--- src/rtl/dac_tx.sv ---
// dac_tx: buffers application samples in a small FIFO and paces them out
// to a parallel SDR DAC at SYS_CLK/CLK_DIV, generating DAC_CLK locally.
module dac_tx #(
   parameter int DATA_WIDTH  = 10,
   parameter int CLK_DIV     = 4,
   parameter int FIFO_DEPTH  = 8,
   parameter int PRIME_LEVEL = 4,
   parameter logic [DATA_WIDTH-1:0] IDLE_CODE =
      {1'b1, {(DATA_WIDTH-1){1'b0}}}
) (
   input  logic                          SYS_CLK,
   input  logic                          RESET,
   input  logic                          ENABLE,
   input  logic [DATA_WIDTH-1:0]         APP_DATA,
   input  logic                          APP_DATA_VALID,
   output logic                          APP_DATA_READY,
   output logic                          DAC_CLK,
   output logic [DATA_WIDTH-1:0]         DAC_D,
   output logic                          STREAMING,
   output logic                          UNDERRUN,
   output logic [$clog2(FIFO_DEPTH):0]   FIFO_LEVEL
);

   localparam int CW = $clog2(CLK_DIV);
   localparam int AW = $clog2(FIFO_DEPTH);
   localparam int LW = AW + 1;

   typedef enum logic [1:0] {
      S_IDLE,
      S_PRIME,
      S_RUN
   } state_t;

   state_t                state_q, state_d;
   logic [CW-1:0]         cnt_q, cnt_d;
   logic                  dac_clk_q, dac_clk_d;
   logic [DATA_WIDTH-1:0] dac_d_q, dac_d_d;
   logic                  underrun_q, underrun_d;
   logic [AW-1:0]         wr_ptr_q, wr_ptr_d;
   logic [AW-1:0]         rd_ptr_q, rd_ptr_d;
   logic [LW-1:0]         level_q, level_d;
   logic [DATA_WIDTH-1:0] mem_q [FIFO_DEPTH];

   logic                  tick;
   logic                  ready;
   logic                  push;
   logic                  pop;
   logic                  flush;
   logic [DATA_WIDTH-1:0] rd_data;

   // Free-running divider; DAC_CLK rises halfway through each sample.
   always_comb begin
      tick      = (cnt_q == CW'(CLK_DIV - 1));
      cnt_d     = tick ? '0 : cnt_q + 1'b1;
      dac_clk_d = (cnt_d >= CW'(CLK_DIV / 2));
   end

   // A push coinciding with ENABLE low is dropped.
   always_comb begin
      ready   = (state_q != S_IDLE) && (level_q != LW'(FIFO_DEPTH));
      push    = APP_DATA_VALID && ready && ENABLE;
      rd_data = mem_q[rd_ptr_q];
   end

   always_comb begin
      state_d    = state_q;
      dac_d_d    = dac_d_q;
      underrun_d = underrun_q;
      pop        = 1'b0;
      flush      = 1'b0;
      unique case (state_q)
         S_IDLE: begin
            dac_d_d = IDLE_CODE;
            flush   = 1'b1;
            if (ENABLE) begin
               state_d    = S_PRIME;
               underrun_d = 1'b0;
            end
         end
         S_PRIME: begin
            if (!ENABLE) begin
               state_d = S_IDLE;
               flush   = 1'b1;
            end else if (tick && (level_q >= LW'(PRIME_LEVEL))) begin
               state_d = S_RUN;
               pop     = 1'b1;
               dac_d_d = rd_data;
            end
         end
         S_RUN: begin
            if (tick) begin
               if (!ENABLE) begin
                  state_d = S_IDLE;
                  flush   = 1'b1;
                  dac_d_d = IDLE_CODE;
               end else if (level_q != '0) begin
                  pop     = 1'b1;
                  dac_d_d = rd_data;
               end else begin
                  underrun_d = 1'b1;
               end
            end
         end
         default: begin
            state_d = S_IDLE;
            flush   = 1'b1;
            dac_d_d = IDLE_CODE;
         end
      endcase
   end

   always_comb begin
      wr_ptr_d = wr_ptr_q;
      rd_ptr_d = rd_ptr_q;
      level_d  = level_q;
      if (flush) begin
         wr_ptr_d = '0;
         rd_ptr_d = '0;
         level_d  = '0;
      end else begin
         if (push) wr_ptr_d = wr_ptr_q + 1'b1;
         if (pop)  rd_ptr_d = rd_ptr_q + 1'b1;
         unique case ({push, pop})
            2'b10:   level_d = level_q + 1'b1;
            2'b01:   level_d = level_q - 1'b1;
            default: level_d = level_q;
         endcase
      end
   end

   always_ff @(posedge SYS_CLK) begin
      if (RESET) begin
         state_q    <= S_IDLE;
         cnt_q      <= '0;
         dac_clk_q  <= 1'b0;
         dac_d_q    <= IDLE_CODE;
         underrun_q <= 1'b0;
         wr_ptr_q   <= '0;
         rd_ptr_q   <= '0;
         level_q    <= '0;
      end else begin
         state_q    <= state_d;
         cnt_q      <= cnt_d;
         dac_clk_q  <= dac_clk_d;
         dac_d_q    <= dac_d_d;
         underrun_q <= underrun_d;
         wr_ptr_q   <= wr_ptr_d;
         rd_ptr_q   <= rd_ptr_d;
         level_q    <= level_d;
      end
   end

   // Storage needs no reset: pointers and level gate every read.
   always_ff @(posedge SYS_CLK) begin
      if (push) mem_q[wr_ptr_q] <= APP_DATA;
   end

   assign APP_DATA_READY = ready;
   assign DAC_CLK        = dac_clk_q;
   assign DAC_D          = dac_d_q;
   assign STREAMING      = (state_q == S_RUN);
   assign UNDERRUN       = underrun_q;
   assign FIFO_LEVEL     = level_q;

endmodule

--- config.mk ---
export PLATFORM = ihp-sg13g2
export DESIGN_NAME = dac_tx
export DESIGN_NICKNAME = d
export VERILOG_FILES = /design/src/rtl/dac_tx.sv
export SDC_FILE = /design/constraint.sdc
export NUM_CORES = 1
export LEC_CHECK = 0
export BUFFER_PORTS_ARGS = -buffer_cell sg13g2_buf_2
export CAP_MARGIN = 20
export CORE_UTILIZATION = 45
export DETAILED_ROUTE_END_ITERATION = 10
export GPL_ROUTABILITY_DRIVEN = 1
export GPL_TIMING_DRIVEN = 0
export PLACE_DENSITY_LB_ADDON = 0.15
export SLEW_MARGIN = 20
export SYNTH_ARGS = -nofsm -noshare
export SYNTH_HDL_FRONTEND = slang
export SYNTH_SLANG_ARGS = --single-unit
--- constraint.sdc ---
create_clock -name SYS_CLK -period 2.1 [get_ports SYS_CLK]
set_input_delay 0.42 -clock SYS_CLK [delete_from_list [all_inputs] [get_ports SYS_CLK]]
set_output_delay 0.42 -clock SYS_CLK [all_outputs]
set_load 0.02 [all_outputs]
--- ihp-sg13g2_excerpts/config.mk ---
# Some lines of ihp-sg13g2/config.mk
# A value set with ?= is a default, which the design's own settings replace.
export DONT_USE_CELLS += \
sg13g2_lgcp_1 \
sg13g2_sighold \
sg13g2_slgcp_1 \
sg13g2_dfrbp_2
export IO_PLACER_V ?= Metal2
export IO_PLACER_H ?= Metal3
export MIN_ROUTING_LAYER    ?= Metal2
export MAX_ROUTING_LAYER    ?= Metal5
--- ihp-sg13g2_excerpts/tech.lef ---
# Some lines of ihp-sg13g2/lef/sg13g2_tech.lef
LAYER Metal1
  TYPE ROUTING ;
  DIRECTION HORIZONTAL ;
  PITCH 0.42 ;
  WIDTH 0.16 ;
END Metal1
LAYER Metal2
  TYPE ROUTING ;
  DIRECTION VERTICAL ;
  PITCH 0.48 ;
  WIDTH 0.20 ;
END Metal2
LAYER Metal3
  TYPE ROUTING ;
  DIRECTION HORIZONTAL ;
  PITCH 0.42 ;
  WIDTH 0.20 ;
END Metal3
LAYER Metal4
  TYPE ROUTING ;
  DIRECTION VERTICAL ;
  PITCH 0.48 ;
  WIDTH 0.20 ;
END Metal4
LAYER Metal5
  TYPE ROUTING ;
  DIRECTION HORIZONTAL ;
  PITCH 0.42 ;
  WIDTH 0.20 ;
END Metal5
# Some lines of ihp-sg13g2/lef/sg13g2_stdcell.lef
SITE CoreSite
  CLASS CORE ;
  SIZE 0.48 BY 3.78 ;
END CoreSite
--- ihp-sg13g2_excerpts/setRC.tcl ---
# Some lines of ihp-sg13g2/setRC.tcl
# Resistance in kohm and capacitance in pF, per um of wire. Final timing uses extracted values instead.
set_layer_rc -layer Metal2 -resistance 2.53519E-03 -capacitance 1.69121E-04
set_layer_rc -layer Metal3 -resistance 1.54329E-03 -capacitance 1.82832E-04
set_layer_rc -layer Metal4 -resistance 6.31424E-04 -capacitance 1.66454E-04
set_layer_rc -layer Metal5 -resistance 6.84051E-04 -capacitance 8.57431E-05
set_wire_rc -signal -resistance 2.07259E-03 -capacitance 1.73072E-04
set_wire_rc -clock -resistance 2.48603E-03 -capacitance 1.44812E-04
--- ihp-sg13g2_excerpts/cells.lib ---
/* An excerpt, not the whole library; the values are those that the flow read. It holds, for a
   selection of cell families, the type with the most total area after synthesis of run 1. Some
   cells of the worst setup path after layout of run 1 are included. Some of that path's arcs have
   their delay table, with only the index points near the path's slews and loads. Of an arc's
   conditions, only those that set its delay on the path are kept. Everything else is left out. */
/* ihp-sg13g2/lib/sg13g2_stdcell_typ_1p20V_25C.lib */
library (sg13g2_stdcell_typ_1p20V_25C) {
  delay_model : table_lookup;
  capacitive_load_unit (1,pf);
  leakage_power_unit : "1pW";
  time_unit : "1ns";
  voltage_unit : "1V";
  nom_temperature : 25;
  nom_voltage : 1.2;
  operating_conditions (sg13g2_stdcell_typ_1p20V_25C) {
    process : 1;
    temperature : 25;
    voltage : 1.2;
  }
  lu_table_template (TIMING_DELAY_7x7ds1) {
    variable_1 : input_net_transition;
    variable_2 : total_output_net_capacitance;
  }
  cell (sg13g2_a221oi_1) {
    area : 14.5152;
    pin (Y) {
      direction : "output";
      function : "!((A1*A2)+(B1*B2)+C1)";
      max_capacitance : 0.3;
      timing () {
        related_pin : "A1";
        timing_sense : negative_unate;
        timing_type : combinational;
        when : "(A2 * B1 * !B2 * !C1)";
        cell_rise (TIMING_DELAY_7x7ds1) {
          index_1 ("0.0186, 0.0966");
          index_2 ("0.001, 0.0234, 0.039, 0.0648");
          values ( \
            "0.10679, 0.30735, 0.444921, 0.671691", \
            "0.135137, 0.3378, 0.475713, 0.703604" \
          );
        }
      }
    }
    pin (A1) {
      direction : "input";
      capacitance : 0.00296655;
    }
    pin (A2) {
      direction : "input";
      capacitance : 0.00300247;
    }
    pin (B1) {
      direction : "input";
      capacitance : 0.00292453;
    }
    pin (B2) {
      direction : "input";
      capacitance : 0.00302059;
    }
    pin (C1) {
      direction : "input";
      capacitance : 0.0028559;
    }
  }
  cell (sg13g2_buf_8) {
    area : 23.5872;
    pin (X) {
      direction : "output";
      function : "A";
      max_capacitance : 2.4;
      timing () {
        related_pin : "A";
        timing_sense : positive_unate;
        timing_type : combinational;
        cell_fall (TIMING_DELAY_7x7ds1) {
          index_1 ("0.0186, 0.0966");
          index_2 ("0.001, 0.1872");
          values ( \
            "0.0630408, 0.128584", \
            "0.100198, 0.166951" \
          );
        }
      }
    }
    pin (A) {
      direction : "input";
      capacitance : 0.00856578;
    }
  }
  cell (sg13g2_dfrbpq_1) {
    area : 48.9888;
    cell_leakage_power : 510.516;
    pin (Q) {
      direction : "output";
      function : "IQ";
      max_capacitance : 0.3;
      timing () {
        related_pin : "CLK";
        timing_sense : non_unate;
        timing_type : rising_edge;
        cell_rise (TIMING_DELAY_7x7ds1) {
          index_1 ("0.0186, 0.0966, 0.174");
          index_2 ("0.001, 0.0234");
          values ( \
            "0.156312, 0.221556", \
            "0.193883, 0.259702", \
            "0.219552, 0.28525" \
          );
        }
      }
    }
    pin (CLK) {
      direction : "input";
      capacitance : 0.00276968;
    }
    pin (D) {
      direction : "input";
      capacitance : 0.00141962;
    }
    pin (RESET_B) {
      direction : "input";
      capacitance : 0.00508666;
    }
    ff (IQ,IQN) {
      clear : "RESET_B'";
      clocked_on : "CLK";
      next_state : "D";
    }
  }
  cell (sg13g2_inv_1) {
    area : 5.4432;
    pin (Y) {
      direction : "output";
      function : "!(A)";
      max_capacitance : 0.3;
      timing () {
        related_pin : "A";
        timing_sense : negative_unate;
        timing_type : combinational;
        cell_fall (TIMING_DELAY_7x7ds1) {
          index_1 ("0.0966, 0.174");
          index_2 ("0.001, 0.0234");
          values ( \
            "0.0396842, 0.11785", \
            "0.0504068, 0.151895" \
          );
        }
      }
    }
    pin (A) {
      direction : "input";
      capacitance : 0.00286745;
    }
  }
  cell (sg13g2_mux2_1) {
    area : 18.144;
    cell_leakage_power : 246.339;
    pin (X) {
      direction : "output";
      function : "(!S*A0)+(S*A1)";
      max_capacitance : 0.3;
      timing () {
        related_pin : "S";
        timing_sense : negative_unate;
        timing_type : combinational;
        when : "(A0 * !A1)";
        cell_rise (TIMING_DELAY_7x7ds1) {
          index_1 ("0.0966, 0.174, 0.3294");
          index_2 ("0.001, 0.0234");
          values ( \
            "0.148863, 0.218209", \
            "0.169573, 0.238893", \
            "0.198968, 0.268352" \
          );
        }
      }
    }
    pin (A0) {
      direction : "input";
      capacitance : 0.00278055;
    }
    pin (A1) {
      direction : "input";
      capacitance : 0.00288461;
    }
    pin (S) {
      direction : "input";
      capacitance : 0.00505031;
    }
  }
  cell (sg13g2_nand3_1) {
    area : 9.072;
    pin (Y) {
      direction : "output";
      function : "!(A*B*C)";
      max_capacitance : 0.3;
      timing () {
        related_pin : "C";
        timing_sense : negative_unate;
        timing_type : combinational;
        cell_fall (TIMING_DELAY_7x7ds1) {
          index_1 ("0.3294, 0.6408");
          index_2 ("0.001, 0.0234");
          values ( \
            "0.123249, 0.295429", \
            "0.153729, 0.37037" \
          );
        }
      }
    }
    pin (A) {
      direction : "input";
      capacitance : 0.00287977;
    }
    pin (B) {
      direction : "input";
      capacitance : 0.00300949;
    }
    pin (C) {
      direction : "input";
      capacitance : 0.00297917;
    }
  }
  cell (sg13g2_nor2_1) {
    area : 7.2576;
    cell_leakage_power : 82.9235;
    pin (Y) {
      direction : "output";
      function : "!(A+B)";
      max_capacitance : 0.3;
    }
    pin (A) {
      direction : "input";
      capacitance : 0.00304068;
    }
    pin (B) {
      direction : "input";
      capacitance : 0.00291906;
    }
  }
  cell (sg13g2_or2_2) {
    area : 10.8864;
    pin (X) {
      direction : "output";
      function : "(A+B)";
      max_capacitance : 0.6;
      timing () {
        related_pin : "B";
        timing_sense : positive_unate;
        timing_type : combinational;
        cell_fall (TIMING_DELAY_7x7ds1) {
          index_1 ("0.0966, 0.174");
          index_2 ("0.001, 0.0468");
          values ( \
            "0.148559, 0.22736", \
            "0.176515, 0.256731" \
          );
        }
      }
    }
    pin (A) {
      direction : "input";
      capacitance : 0.00245609;
    }
    pin (B) {
      direction : "input";
      capacitance : 0.00228363;
    }
  }
}
# After elaboration in Yosys (flattened, before gate mapping)
# Memories as Yosys holds them, arrays and structs flattened. A register that Yosys moved wholly into a read port is not among the register bits.
# Cells that the tools add are included.
# Widths: inputs -> output; s select.
[totals]
mem_bits_rw = 80
n_memories = 1
out_inout_bits = 18
input_bits = 14
register_bits = 26
rom_bits = 0
latch_bits = 0
[memory_table]
columns = ["memory", "words", "word_bits", "rd", "rd_ports_with_merged_regs", "write_ports", "line_no", "source"]
rows = [
  ["mem_q", 8, 10, 1, 1, 1, "42", "logic [DATA_WIDTH-1:0] mem_q [FIFO_DEPTH];"],
]
[op_classes]
magnitude_cmp = 2
addsub = 5
reduce_logical = 13
n_bitwise = 0
n_mul = 0
n_eq_ne = 15
div = 0
mux = 32
shift = 0
[op_table]
columns = ["op", "count"]
rows = [
  ["$mux 10", 5],
  ["$pmux 10 s2", 1],
  ["$mux 1", 13],
  ["$mux 2", 6],
  ["$ne 2x2->1 const B", 6],
  ["$pmux 4 s2", 1],
  ["$reduce_and 4->1", 2],
  ["$add 3x1->3 const B", 2],
  ["$eq 2x2->1 const B", 3],
  ["$mux 3", 2],
  ["$pmux 1 s2", 3],
  ["$pmux 2 s3", 1],
  ["$reduce_bool 2->1", 3],
  ["$reduce_and 5->1", 1],
  ["$add 4x1->4 const B", 1],
  ["$eq 2x1->1 const B", 2],
  ["$ge 4x3->1 const B", 1],
  ["$logic_and 1x1->1", 4],
  ["$ne 4x4->1 const B", 1],
  ["$reduce_bool 4->1", 1],
  ["$sub 4x1->4 const B", 1],
  ["$ne 3x2->1 const B", 1],
  ["$ne 3x3->1 const B", 1],
  ["$add 2x1->2 const B", 1],
  ["4 further kinds", 4],
]

# Logic depth before layout (Yosys ltp)
# Gate-level depths: netlist of run 1.
[logic_depth]
word_depth = 7
mapped_depth = 8
ltp_nobuf = 5

# Worst setup path before layout of run 1
# OpenSTA, ideal clock, no wires.
[synth_timing]
path_type = "register -> register"
start = "reg level_q[3], in the netlist FIFO_LEVEL[3]"
end = "mem mem_q[3][1]"
path_stages_with_launch = 8
synth_period_minus_slack_ns = 1.327
setup_ns = 0.118
n_path_buf = 2
required_time_ns = 1.982
arrival_time_ns = 1.209
setup_slack_ns = 0.773
cell_sequence = "dfrbpq_1 > buf_16 > nor2b_2 > a221oi_1 > nand3_1 > or2_2 > buf_8 > mux2_1"
[synth_between]
elab_chain_len = 6
[synth_rtl]
columns = ["element", "line_no", "source"]
rows = [
  ["from (decl)", "41", "logic [LW-1:0] level_q, level_d;"],
  ["from (signal assigned)", "149", "level_q <= level_d;"],
  ["$ne 4x4->1", "60", "ready = (state_q != S_IDLE) && (level_q != LW'(FIFO_DEPTH));"],
  ["$logic_and 1x1->1", "60", ""],
  ["$logic_and 1x1->1 (2 in a row)", "61", "push = APP_DATA_VALID && ready && ENABLE;"],
  ["$mux 1", "155", "if (push) mem_q[wr_ptr_q] <= APP_DATA;"],
  ["$mux 1 (not written as such)", "155", ""],
  ["to (decl)", "42", ""],
]
# No other way between the ends.

# Final worst setup path of run 1
[layout_timing]
start = "reg state_q[1]"
end = "mem mem_q[3][4]"
[layout_between]
elab_chain_len = 6
[layout_rtl]
columns = ["element", "line_no", "source"]
rows = [
  ["from (decl)", "34", "state_t state_q, state_d;"],
  ["from (signal assigned)", "142", "state_q <= state_d;"],
  ["$reduce_bool 2->1", "60", ""],
  ["$logic_and 1x1->1", "60", ""],
  ["$logic_and 1x1->1 (2 in a row)", "61", ""],
  ["$mux 1", "155", ""],
  ["$mux 1 (not written as such)", "155", ""],
]
# No other way between the ends.

# Use of the excerpt's cells after synthesis of run 1
[synth_cell_usage]
columns = ["lib_cell", "count", "area_um2"]
rows = [
  ["dfrbpq_1", 108, 5290.8],
  ["mux2_1", 89, 1614.8],
  ["nor2_1", 29, 210.5],
  ["buf_8", 5, 117.9],
  ["nand3_1", 9, 81.6],
  ["a221oi_1", 3, 43.5],
  ["inv_1", 7, 38.1],
  ["or2_2", 2, 21.8],
  ["other types (29)", 130, 1975.4],
  ["total", 382, 9394.5],
]

# Cell delays on the worst setup path of the routed design of run 1
# Loads are pin plus wire capacitance. Wire resistance can move a delay away from a plain table lookup.
[layout_path_start]
path_type = "register -> register"
launch_clock_arrival_ns = 0.2931
[layout_path_arcs]
columns = ["lib_cell", "pins", "edges", "wire_delay_in_ns", "in_slew_ns", "load_cap_pF", "arc_delay_ns"]
rows = [
  ["dfrbpq_1", "CLK to Q", "rise to rise", 0.0000, 0.0306, 0.0100, 0.1882],
  ["buf_8", "A to X", "rise to rise", 0.0001, 0.0499, 0.0109, 0.0749],
  ["buf_1", "A to X", "rise to rise", 0.0001, 0.0205, 0.0336, 0.1444],
  ["inv_1", "A to Y", "rise to fall", 0.0004, 0.1423, 0.0105, 0.0851],
  ["a221oi_1", "A1 to Y", "fall to rise", 0.0001, 0.0610, 0.0250, 0.3380],
  ["nand3_1", "C to Y", "rise to fall", 0.0005, 0.3650, 0.0073, 0.1767],
  ["or2_2", "B to X", "fall to fall", 0.0000, 0.1116, 0.0158, 0.1794],
  ["buf_8", "A to X", "fall to fall", 0.0001, 0.0513, 0.0211, 0.0856],
  ["buf_1", "A to X", "fall to fall", 0.0002, 0.0242, 0.0874, 0.2503],
  ["mux2_1", "S to X", "fall to rise", 0.0046, 0.2733, 0.0057, 0.2028],
]
[layout_capture]
arrival_time_ns = 2.0246
required_time_ns = 2.2714
setup_slack_ns = 0.2468

==> flow_summary.ini, run 1 <==
[timing]
drv_slew = 0
hold_viol_final = 0
rsz0062_at_grt = no
drv_fanout = 1
setup_violations = 0
final.setup_skew_ns = 0.00421
fin_crit_sh_pct = 88.2
max_freq_ghz = 0.540
fin_crit_ns = 1.85
setup_tns_ns = 0
max_slew.worst_pin.slew_ns = 0.504
slew_headroom_pct = 79.9

[setup_path]
crit_type = reg -> reg
critPathLaunchType = flip-flop
crit_path_top_delay_cell = a221oi_1
critPathMaxFanout = 8
path_cells = buf_8 -> buf_1 -> inv_1 -> a221oi_1 -> nand3_1 -> or2_2 -> buf_8 -> buf_1 -> mux2_1
crit_arrival_ns = 2.02
worstPathRequired_ns = 2.27
slowest_delay_ns = 0.34
cp-end-kind = flip-flop

[yosys]
syn_inst = 382
syn_avg_cell_area_um2 = 24.6
synthesis.area_mm2 = 0.00939
ys.flop_type = dfrbpq_1
yosysWarnings = 1
ys_seq_elements = 108
seq_area_frac_synth_pct = 56.3
ys_types = 37

[route]
drt-total-wl_um = 15600
wl_metal3_um = 7080
drtAntennaViolNets = 0
metal4_length_um = 107
vias = 3155
via_per_inst = 5.73
drt_drc_violations_left = 0
drtIter0Drc = 89
detail_route.first_pass.iterations = 4
wl_metal2_um = 8430
drt-wirelength-per-cell_um = 28.4

[cts]
ctsLongestPathBuffers = 2
cts_buffers = 17
post_cts_resized = 0
cts_max_level = 4
clock_latency_ns = 0.29
clock_sinks = 108
clockRootBuffer = buf_8
cts.reportedPaths.clkPinSlew_ns = 0.03
postCtsSetupBuffers = 0
postCtsHoldBufs = 0
cts_tree = done

[status]
violations = fanout limit
status = finished with violations

[floorplanning]
rows = 37
ios = 32
die_x_um = 179
n_tap_cell = 0
initial_core_util_pct = 46.6
die_height_um = 179
core-area_mm2 = 0.0201
dieArea_mm2 = 0.0322

[global_routing]
antenna_found_initial = 0
grt_pass1_wl_um = 24200
grt_pass1_vias = 3482
grt_max_degree = 17
grt_usage_pct = 6.90
grt_overflow = 0

[placed_design]
placed_area_mm2 = 0.0105
gp_congestion = 0.452
portBuffers = 20
place_hpwl_um = 11600

[finish]
drive_above_1_share_pct = 13.1
fin_area_mm2 = 0.0113
nFillCells = 1012
n_antenna_cell = 0
area_growth_pct = 20.0
layout_common_cells = 108 x dfrbpq_1, 108 x tiehi, 89 x mux2_1
nets = 563

[pwr]
powerDensity_mw_per_mm2 = 422
ir_drop_mv = 2.94
power_leakage_nw = 634

[worst_hold_path]
hp-class = reg -> reg

[flow_run]
drv_cap = 0
==> Yosys cell counts (6+ instances only) <==
cell / instances / area share [%]
nand2_1: 6 / 0.46
buf_1: 13 / 1.0
a21oi_1: 6 / 0.58
a22oi_1: 13 / 1.5
inv_1: 7 / 0.41
nand3_1: 9 / 0.87
dfrbpq_1: 108 / 56
xnor2_1: 6 / 0.93
mux4_1: 20 / 8.1
mux2_1: 89 / 17
buf_2: 9 / 0.87
buf_4: 12 / 1.9
nor2_1: 29 / 2.2
==> path summary, 6_finish.rpt <==
check / end / from / cells after the start / slack (ns)
setup / recovery: mem_q[3][4] / state_q[1] / 9 / 0.25
hold / removal: cnt_q[0] / cnt_q[0] / 1 / 0.31
setup reg to reg: mem_q[3][4] / state_q[1] / 9 / 0.25
hold reg to reg: cnt_q[0] / cnt_q[0] / 1 / 0.31
==> registers in the layout, summed over array words and instances (netlist names), named ones only <==
name / cells
FIFO_LEVEL: 4
wr_ptr_q: 3
mem_q: 80
state_q: 2
DAC_D: 10
UNDERRUN: 1
cnt_q: 2
rd_ptr_q: 3
==> metal layers <==
| metal | vias to the layer above | share of wire (%) | global-route usage [%] |
|---|---|---|---|
| Metal1 | 1707 | - | - |
| Metal4 | 0 | 0.68 | 0 |
| Metal2 | 1419 | 54 | 16.9 |
| Metal5 | - | 0 | 0 |
| Metal3 | 29 | 45 | 11.2 |
==> cells by family (layout without fill, tap and decap cells) <==
family	after synthesis	after routing	share of synthesized area, %
buf+inv	47	109	5.87
xor+xnor	8	8	1.24
flops	108	108	56.3
mux	110	110	25.5
simple gates	80	80	7.73
compound gates	28	28	3.26
other cells	1	108	0.0773
==> cell type report <==
| cell class | instances | area, µm² | area share (%) |
|---|---|---|---|
| Timing Repair Buffer | 41 | 334 | 2.96 |
| Sequential cell | 108 | 5290 | 46.9 |
| Multi-Input combinational cell | 226 | 3550 | 31.4 |
| Buffer | 40 | 513 | 4.55 |
| Clock inverter | 4 | 21.8 | 0.193 |
| Tie cell | 108 | 784 | 6.95 |
| Inverter | 7 | 38.1 | 0.338 |
| Clock buffer | 17 | 749 | 6.65 |
==> metrics by stage <==
step                hold WS, ns  instances  util, %  setup WS (ns)  power (W)
floorplan                 0.281        489        -          0.773    0.00302
global placement          0.302        509     51.4          0.490    0.00305
detailed placement        0.310        530     52.2          0.239    0.00306
CTS                       0.319        551     56.0          0.253    0.00479
global route              0.323        551     56.0         0.0979    0.00488
finish                    0.315        551     56.0          0.247    0.00476
==> where the power goes <==
group / internal, W / switching, W
combinational: 0.0000936 / 0.0000874
sequential: 0.00284 / 0.0000166
clock: 0.00115 / 0.000578
total: 0.00408 / 0.000682
==> worst max-delay path: cells and delay by family, from the launching register on <==
kind / cells / cell delay, ns
flops: 1 / 0.19
compound gates: 1 / 0.34
mux: 1 / 0.20
buf+inv: 5 / 0.64
simple gates: 2 / 0.36
No activity file was read; power rests on OpenSTA's default activity.
==> inputs of run 2 (changes only) <==
Settings changed: CELL_PAD_IN_SITES_DETAIL_PLACEMENT set to 0, CELL_PAD_IN_SITES_GLOBAL_PLACEMENT set to 2.
==> run 2 against run 1 <==
Compared with the run above:
- the flow still finishes with violations (fanout limit)
- clock skew increased by 0.0019 ns
- routed wire length up 0.44%
- setup slack worse by 0.016 ns
- count of clock-buffer cells in the layout unchanged
- highest routed layer unchanged
==> flow_summary.ini, run 2 (synthesized netlist as in run 1, its figures left out) <==
[global_routing]
antenna_found_initial = 0
grt_pass1_vias = 3516
grt_max_degree = 17
grt_usage_pct = 6.90
grt_overflow = 0
grt_pass1_wl_um = 24300

[finish]
area_growth_pct = 20.0
top_register = mem_q
layout_common_cells = 108 x dfrbpq_1, 108 x tiehi, 89 x mux2_1
largest_register_ffs = 80
post-route-util_pct = 56.0
n_antenna_cell = 0
nets = 563
drive_above_1_share_pct = 13.1

[route]
drtAntennaViolNets = 0
via_per_inst = 5.69
drt-total-wl_um = 15700
drt_drc_violations_left = 0
metal4_length_um = 50
detail_route.first_pass.iterations = 4
drt-wirelength-per-cell_um = 28.5
vias = 3133
wl_metal2_um = 8530
drtIter0Drc = 111
wl_metal3_um = 7110

[timing]
drv_fanout = 1
setup_tns_ns = 0
max_freq_ghz = 0.535
fin_crit_ns = 1.87
max_slew.worst_pin.slew_ns = 0.463
drv_slew = 0
finalWorstSetupSlack_ns = 0.231
rsz0062_at_grt = no
setup_violations = 0
fin_crit_sh_pct = 89.0
final.setup_skew_ns = 0.00608
hold_viol_final = 0
slew_headroom_pct = 81.5

[floorplanning]
dieArea_mm2 = 0.0322
core-area_mm2 = 0.0201
n_tap_cell = 0
rows = 37
initial_core_util_pct = 46.6
die_height_um = 179
ios = 32
die_x_um = 179

[pwr]
pwr-share-comb_pct = 3.8
ir_drop_mv = 11.4
switchingPower_w = 0.000690
p_sw_share_pct = 14.5
pwr-share-seq_pct = 59.9
internal-power_w = 0.00408
power_leakage_nw = 624
powerDensity_mw_per_mm2 = 423
power.share.clock_pct = 36.3

[placed_design]
gp_congestion = 0.448
pre_cts_ws_ns = 0.179
place_hpwl_um = 11800
portBuffers = 20

[cts]
postCtsSetupBuffers = 0
cts_tree = done
postCtsHoldBufs = 0
ctsLongestPathBuffers = 2
cts_max_level = 4
post_cts_resized = 0
clock_latency_ns = 0.29
cts.reportedPaths.clkPinSlew_ns = 0.03
clock_sinks = 108
cts_buffers = 17
clockRootBuffer = buf_8

[worst_hold_path]
hp-class = reg -> reg
holdPathStages = 1
min_from = mem_q[4][2]
worstHoldEndpoint = mem_q[4][2]

[setup_path]
r2r_start = state_q[1]
worstPathRequired_ns = 2.27
reg2reg_setup_slack_ns = 0.23
r2r_cells = 9
crit_type = reg -> reg
crit_arrival_ns = 2.04
critPathLaunchType = flip-flop
crit-reg2reg-capture = mem_q[3][4]
cp-end-kind = flip-flop
critPathMaxFanout = 8

[flow_run]
drv_cap = 0

[status]
violations = fanout limit
status = finished with violations
==> run 2: cell counts in the layout (fill, tap and decap cells not counted) <==
No cell type changed its count.
==> run 2: power by group through the flow <==
stage | Combinational, W | Sequential (W) | Clock, W
6_report | 0.000182 | 0.00286 | 0.00173
5_1_grt | 0.000203 | 0.00286 | 0.00184
4_1_cts | 0.000181 | 0.00286 | 0.00177
3_5_place_dp | 0.000180 | 0.00288 | 0
3_3_place_gp | 0.000175 | 0.00288 | 0
2_1_floorplan | 0.000141 | 0.00288 | 0
==> run 2: layout make-up <==
cell class | instances | area [µm²]
tie cells | 108 | 784
flip-flops and latches | 108 | 5290
clock buffers | 17 | 749
inverters | 7 | 38.1
plain buffers | 40 | 513
multi-input cells | 226 | 3550
fillers | 1050 | 8860
clock inverters | 4 | 21.8
repair buffers | 41 | 334
==> run 2: critical path, cell delays in order (launching register included) <==
cell	delay, ns
dfrbpq_1	0.19
buf_8	0.08
buf_1	0.15
inv_1	0.08
a221oi_1	0.34
nand3_1	0.19
or2_2	0.19
buf_8	0.09
buf_1	0.25
mux2_1	0.20
==> run 2: routing by layer <==
metal	vias to the layer above	GRT usage, %	part of all wire (%)
Metal1	1702	-	-
Metal2	1421	16.7	54
Metal3	10	11.4	45
Metal4	0	0	0.32
Metal5	-	0	0
==> run 2: how the worst max path moves through the flow <==
stage,start,to,cells after the start
6_report,state_q[1],mem_q[3][4],9
5_1_grt,state_q[1],mem_q[3][4],9
4_1_cts,state_q[1],mem_q[3][9],9
3_5_place_dp,APP_DATA_VALID,mem_q[3][9],8
3_3_place_gp,APP_DATA_VALID,mem_q[3][5],7
2_1_floorplan,FIFO_LEVEL[3],mem_q[3][1],7
==> run 2: through the flow <==
stage	hold slack, ns	std cells	total power, W	area [µm²]
detailed placement	0.309	530	0.00306	10500
floorplan	0.281	489	0.00302	10200
CTS	0.319	551	0.00481	11300
global route	0.325	551	0.00490	11300
global placement	0.308	509	0.00306	10400
finish	0.315	551	0.00477	11300
==> inputs of run 3 (changes only) <==
Settings changed: CORE_MARGIN set to 30.
==> run 3 against run 2 <==
Compared with the run above:
- the flow still finishes with violations (fanout limit)
- maximum frequency increased by 1.4%
- worst hold slack got worse by 0.0088 ns
- sequential power barely moved
- register-to-register slack gained 0.03 ns
- clock skew grew 0.0026 ns
- setup slack improved by 0.026 ns
- die area is 30% higher
- design area stayed put
- largest power group unchanged
- global-route usage is 1.3 points lower
==> flow_summary.ini, run 3 (synthesized netlist as in run 1, its figures left out) <==
[floorplanning]
n_tap_cell = 0
dieArea_mm2 = 0.0418
die_height_um = 204
core-area_mm2 = 0.0207
initial_core_util_pct = 45.4
rows = 38
ios = 32
die_x_um = 204

[timing]
max_slew.worst_pin.slew_ns = 0.468
hold_slack_ns = 0.306
fin_crit_sh_pct = 87.8
drv_slew = 0
drv_fanout = 1
max_freq_ghz = 0.542
setup_violations = 0
setup_tns_ns = 0
final.setup_skew_ns = 0.00873
rsz0062_at_grt = no
hold_viol_final = 0
slew_headroom_pct = 81.3
fin_crit_ns = 1.84

[route]
drt-total-wl_um = 17000
drtAntennaViolNets = 0
drt_drc_violations_left = 0
drtIter0Drc = 205
vias = 3244
via_per_inst = 5.89
wl_metal2_um = 9510
detail_route.first_pass.iterations = 4
drt-wirelength-per-cell_um = 30.9
metal4_length_um = 418
wl_metal3_um = 7050

[finish]
multi_input_area_mm2 = 0.00355
post-route-util_pct = 54.5
drive_above_1_share_pct = 13.1
top_register = mem_q
nets = 563
nFillCells = 1078
regArea_mm2 = 0.00529
n_antenna_cell = 0
area_growth_pct = 20.0
fin_area_mm2 = 0.0113
layout_common_cells = 108 x dfrbpq_1, 108 x tiehi, 89 x mux2_1
largest_register_ffs = 80

[cts]
clock_sinks = 108
cts_buffers = 17
cts_max_level = 4
clock_latency_ns = 0.30
ctsLongestPathBuffers = 2
clockRootBuffer = buf_8
postCtsHoldBufs = 0
postCtsSetupBuffers = 0
cts.reportedPaths.clkPinSlew_ns = 0.03
cts_tree = done
post_cts_resized = 0

[flow_run]
drv_cap = 0

[setup_path]
crit_path_top_delay_cell = a221oi_1
crit_arrival_ns = 2.01
worstPathRequired_ns = 2.27
critPathMaxFanout = 8
crit_type = reg -> reg
path_cells = buf_8 -> buf_1 -> inv_1 -> a221oi_1 -> nand3_1 -> or2_2 -> buf_8 -> buf_1 -> mux2_1
critPathLaunchType = flip-flop
cp_num_buf_inv = 5
cp_top_family = buffers and inverters
cp-end-kind = flip-flop
slowest_delay_ns = 0.33

[pwr]
power_leakage_nw = 661
ir_drop_mv = 5.03
finalPower_w = 0.00476
powerDensity_mw_per_mm2 = 422

[global_routing]
antenna_found_initial = 0
grt_overflow = 0
grt_pass1_vias = 3485
grt_usage_pct = 5.61
grt_pass1_wl_um = 25800
grt_max_degree = 17

[placed_design]
placed_area_mm2 = 0.0105
portBuffers = 20
gp_congestion = 0.487
place_hpwl_um = 12600

[status]
violations = fanout limit
status = finished with violations

[worst_hold_path]
hp-class = reg -> reg
## run 3: cell counts in the layout (fill, tap and decap cells not counted)
No cell type changed its count.
## run 3: final timing paths
kind / slack, ns / endpoint / startpoint / cells after the start
setup / recovery: 0.26 / mem_q[3][8] / state_q[1] / 9
hold / removal: 0.31 / UNDERRUN / UNDERRUN / 2
setup reg to reg: 0.26 / mem_q[3][8] / state_q[1] / 9
hold reg to reg: 0.31 / UNDERRUN / UNDERRUN / 2
## run 3: final cells by class
cell class | instances | area share, %
clock buffer | 17 | 6.65
buffer | 40 | 4.55
clock inverter | 4 | 0.193
multi-input combinational | 226 | 31.4
timing repair buffer | 41 | 2.96
sequential | 108 | 46.9
inverter | 7 | 0.338
tie | 108 | 6.95
## run 3: per-layer routing
metal | track usage (%) | part of all wire, % | vias up
Metal3 | 8.49 | 41 | 48
Metal1 | - | - | 1709
Metal5 | 0 | 0.12 | -
Metal2 | 14.6 | 56 | 1485
Metal4 | 0 | 2.5 | 2
## run 3: per-stage QoR
step           worst slack, ns  instances
2_1_floorplan            0.773        489
3_3_place_gp             0.452        509
3_5_place_dp             0.203        530
4_1_cts                  0.209        551
5_1_grt                 0.0393        551
6_report                 0.256        551
## run 3: tightest hold or removal path, cell delays in order, from the launching register on
cell and delay (ns):
dfrbpq_1 0.18, inv_1 0.03, a221oi_1 0.06
## run 3: report_power, final
group	total [W]	switching, W	internal, W
Combinational	0.000179	0.0000849	0.0000936
Clock	0.00173	0.000580	0.00115
Sequential	0.00286	0.0000170	0.00284
Total	0.00476	0.000681	0.00408
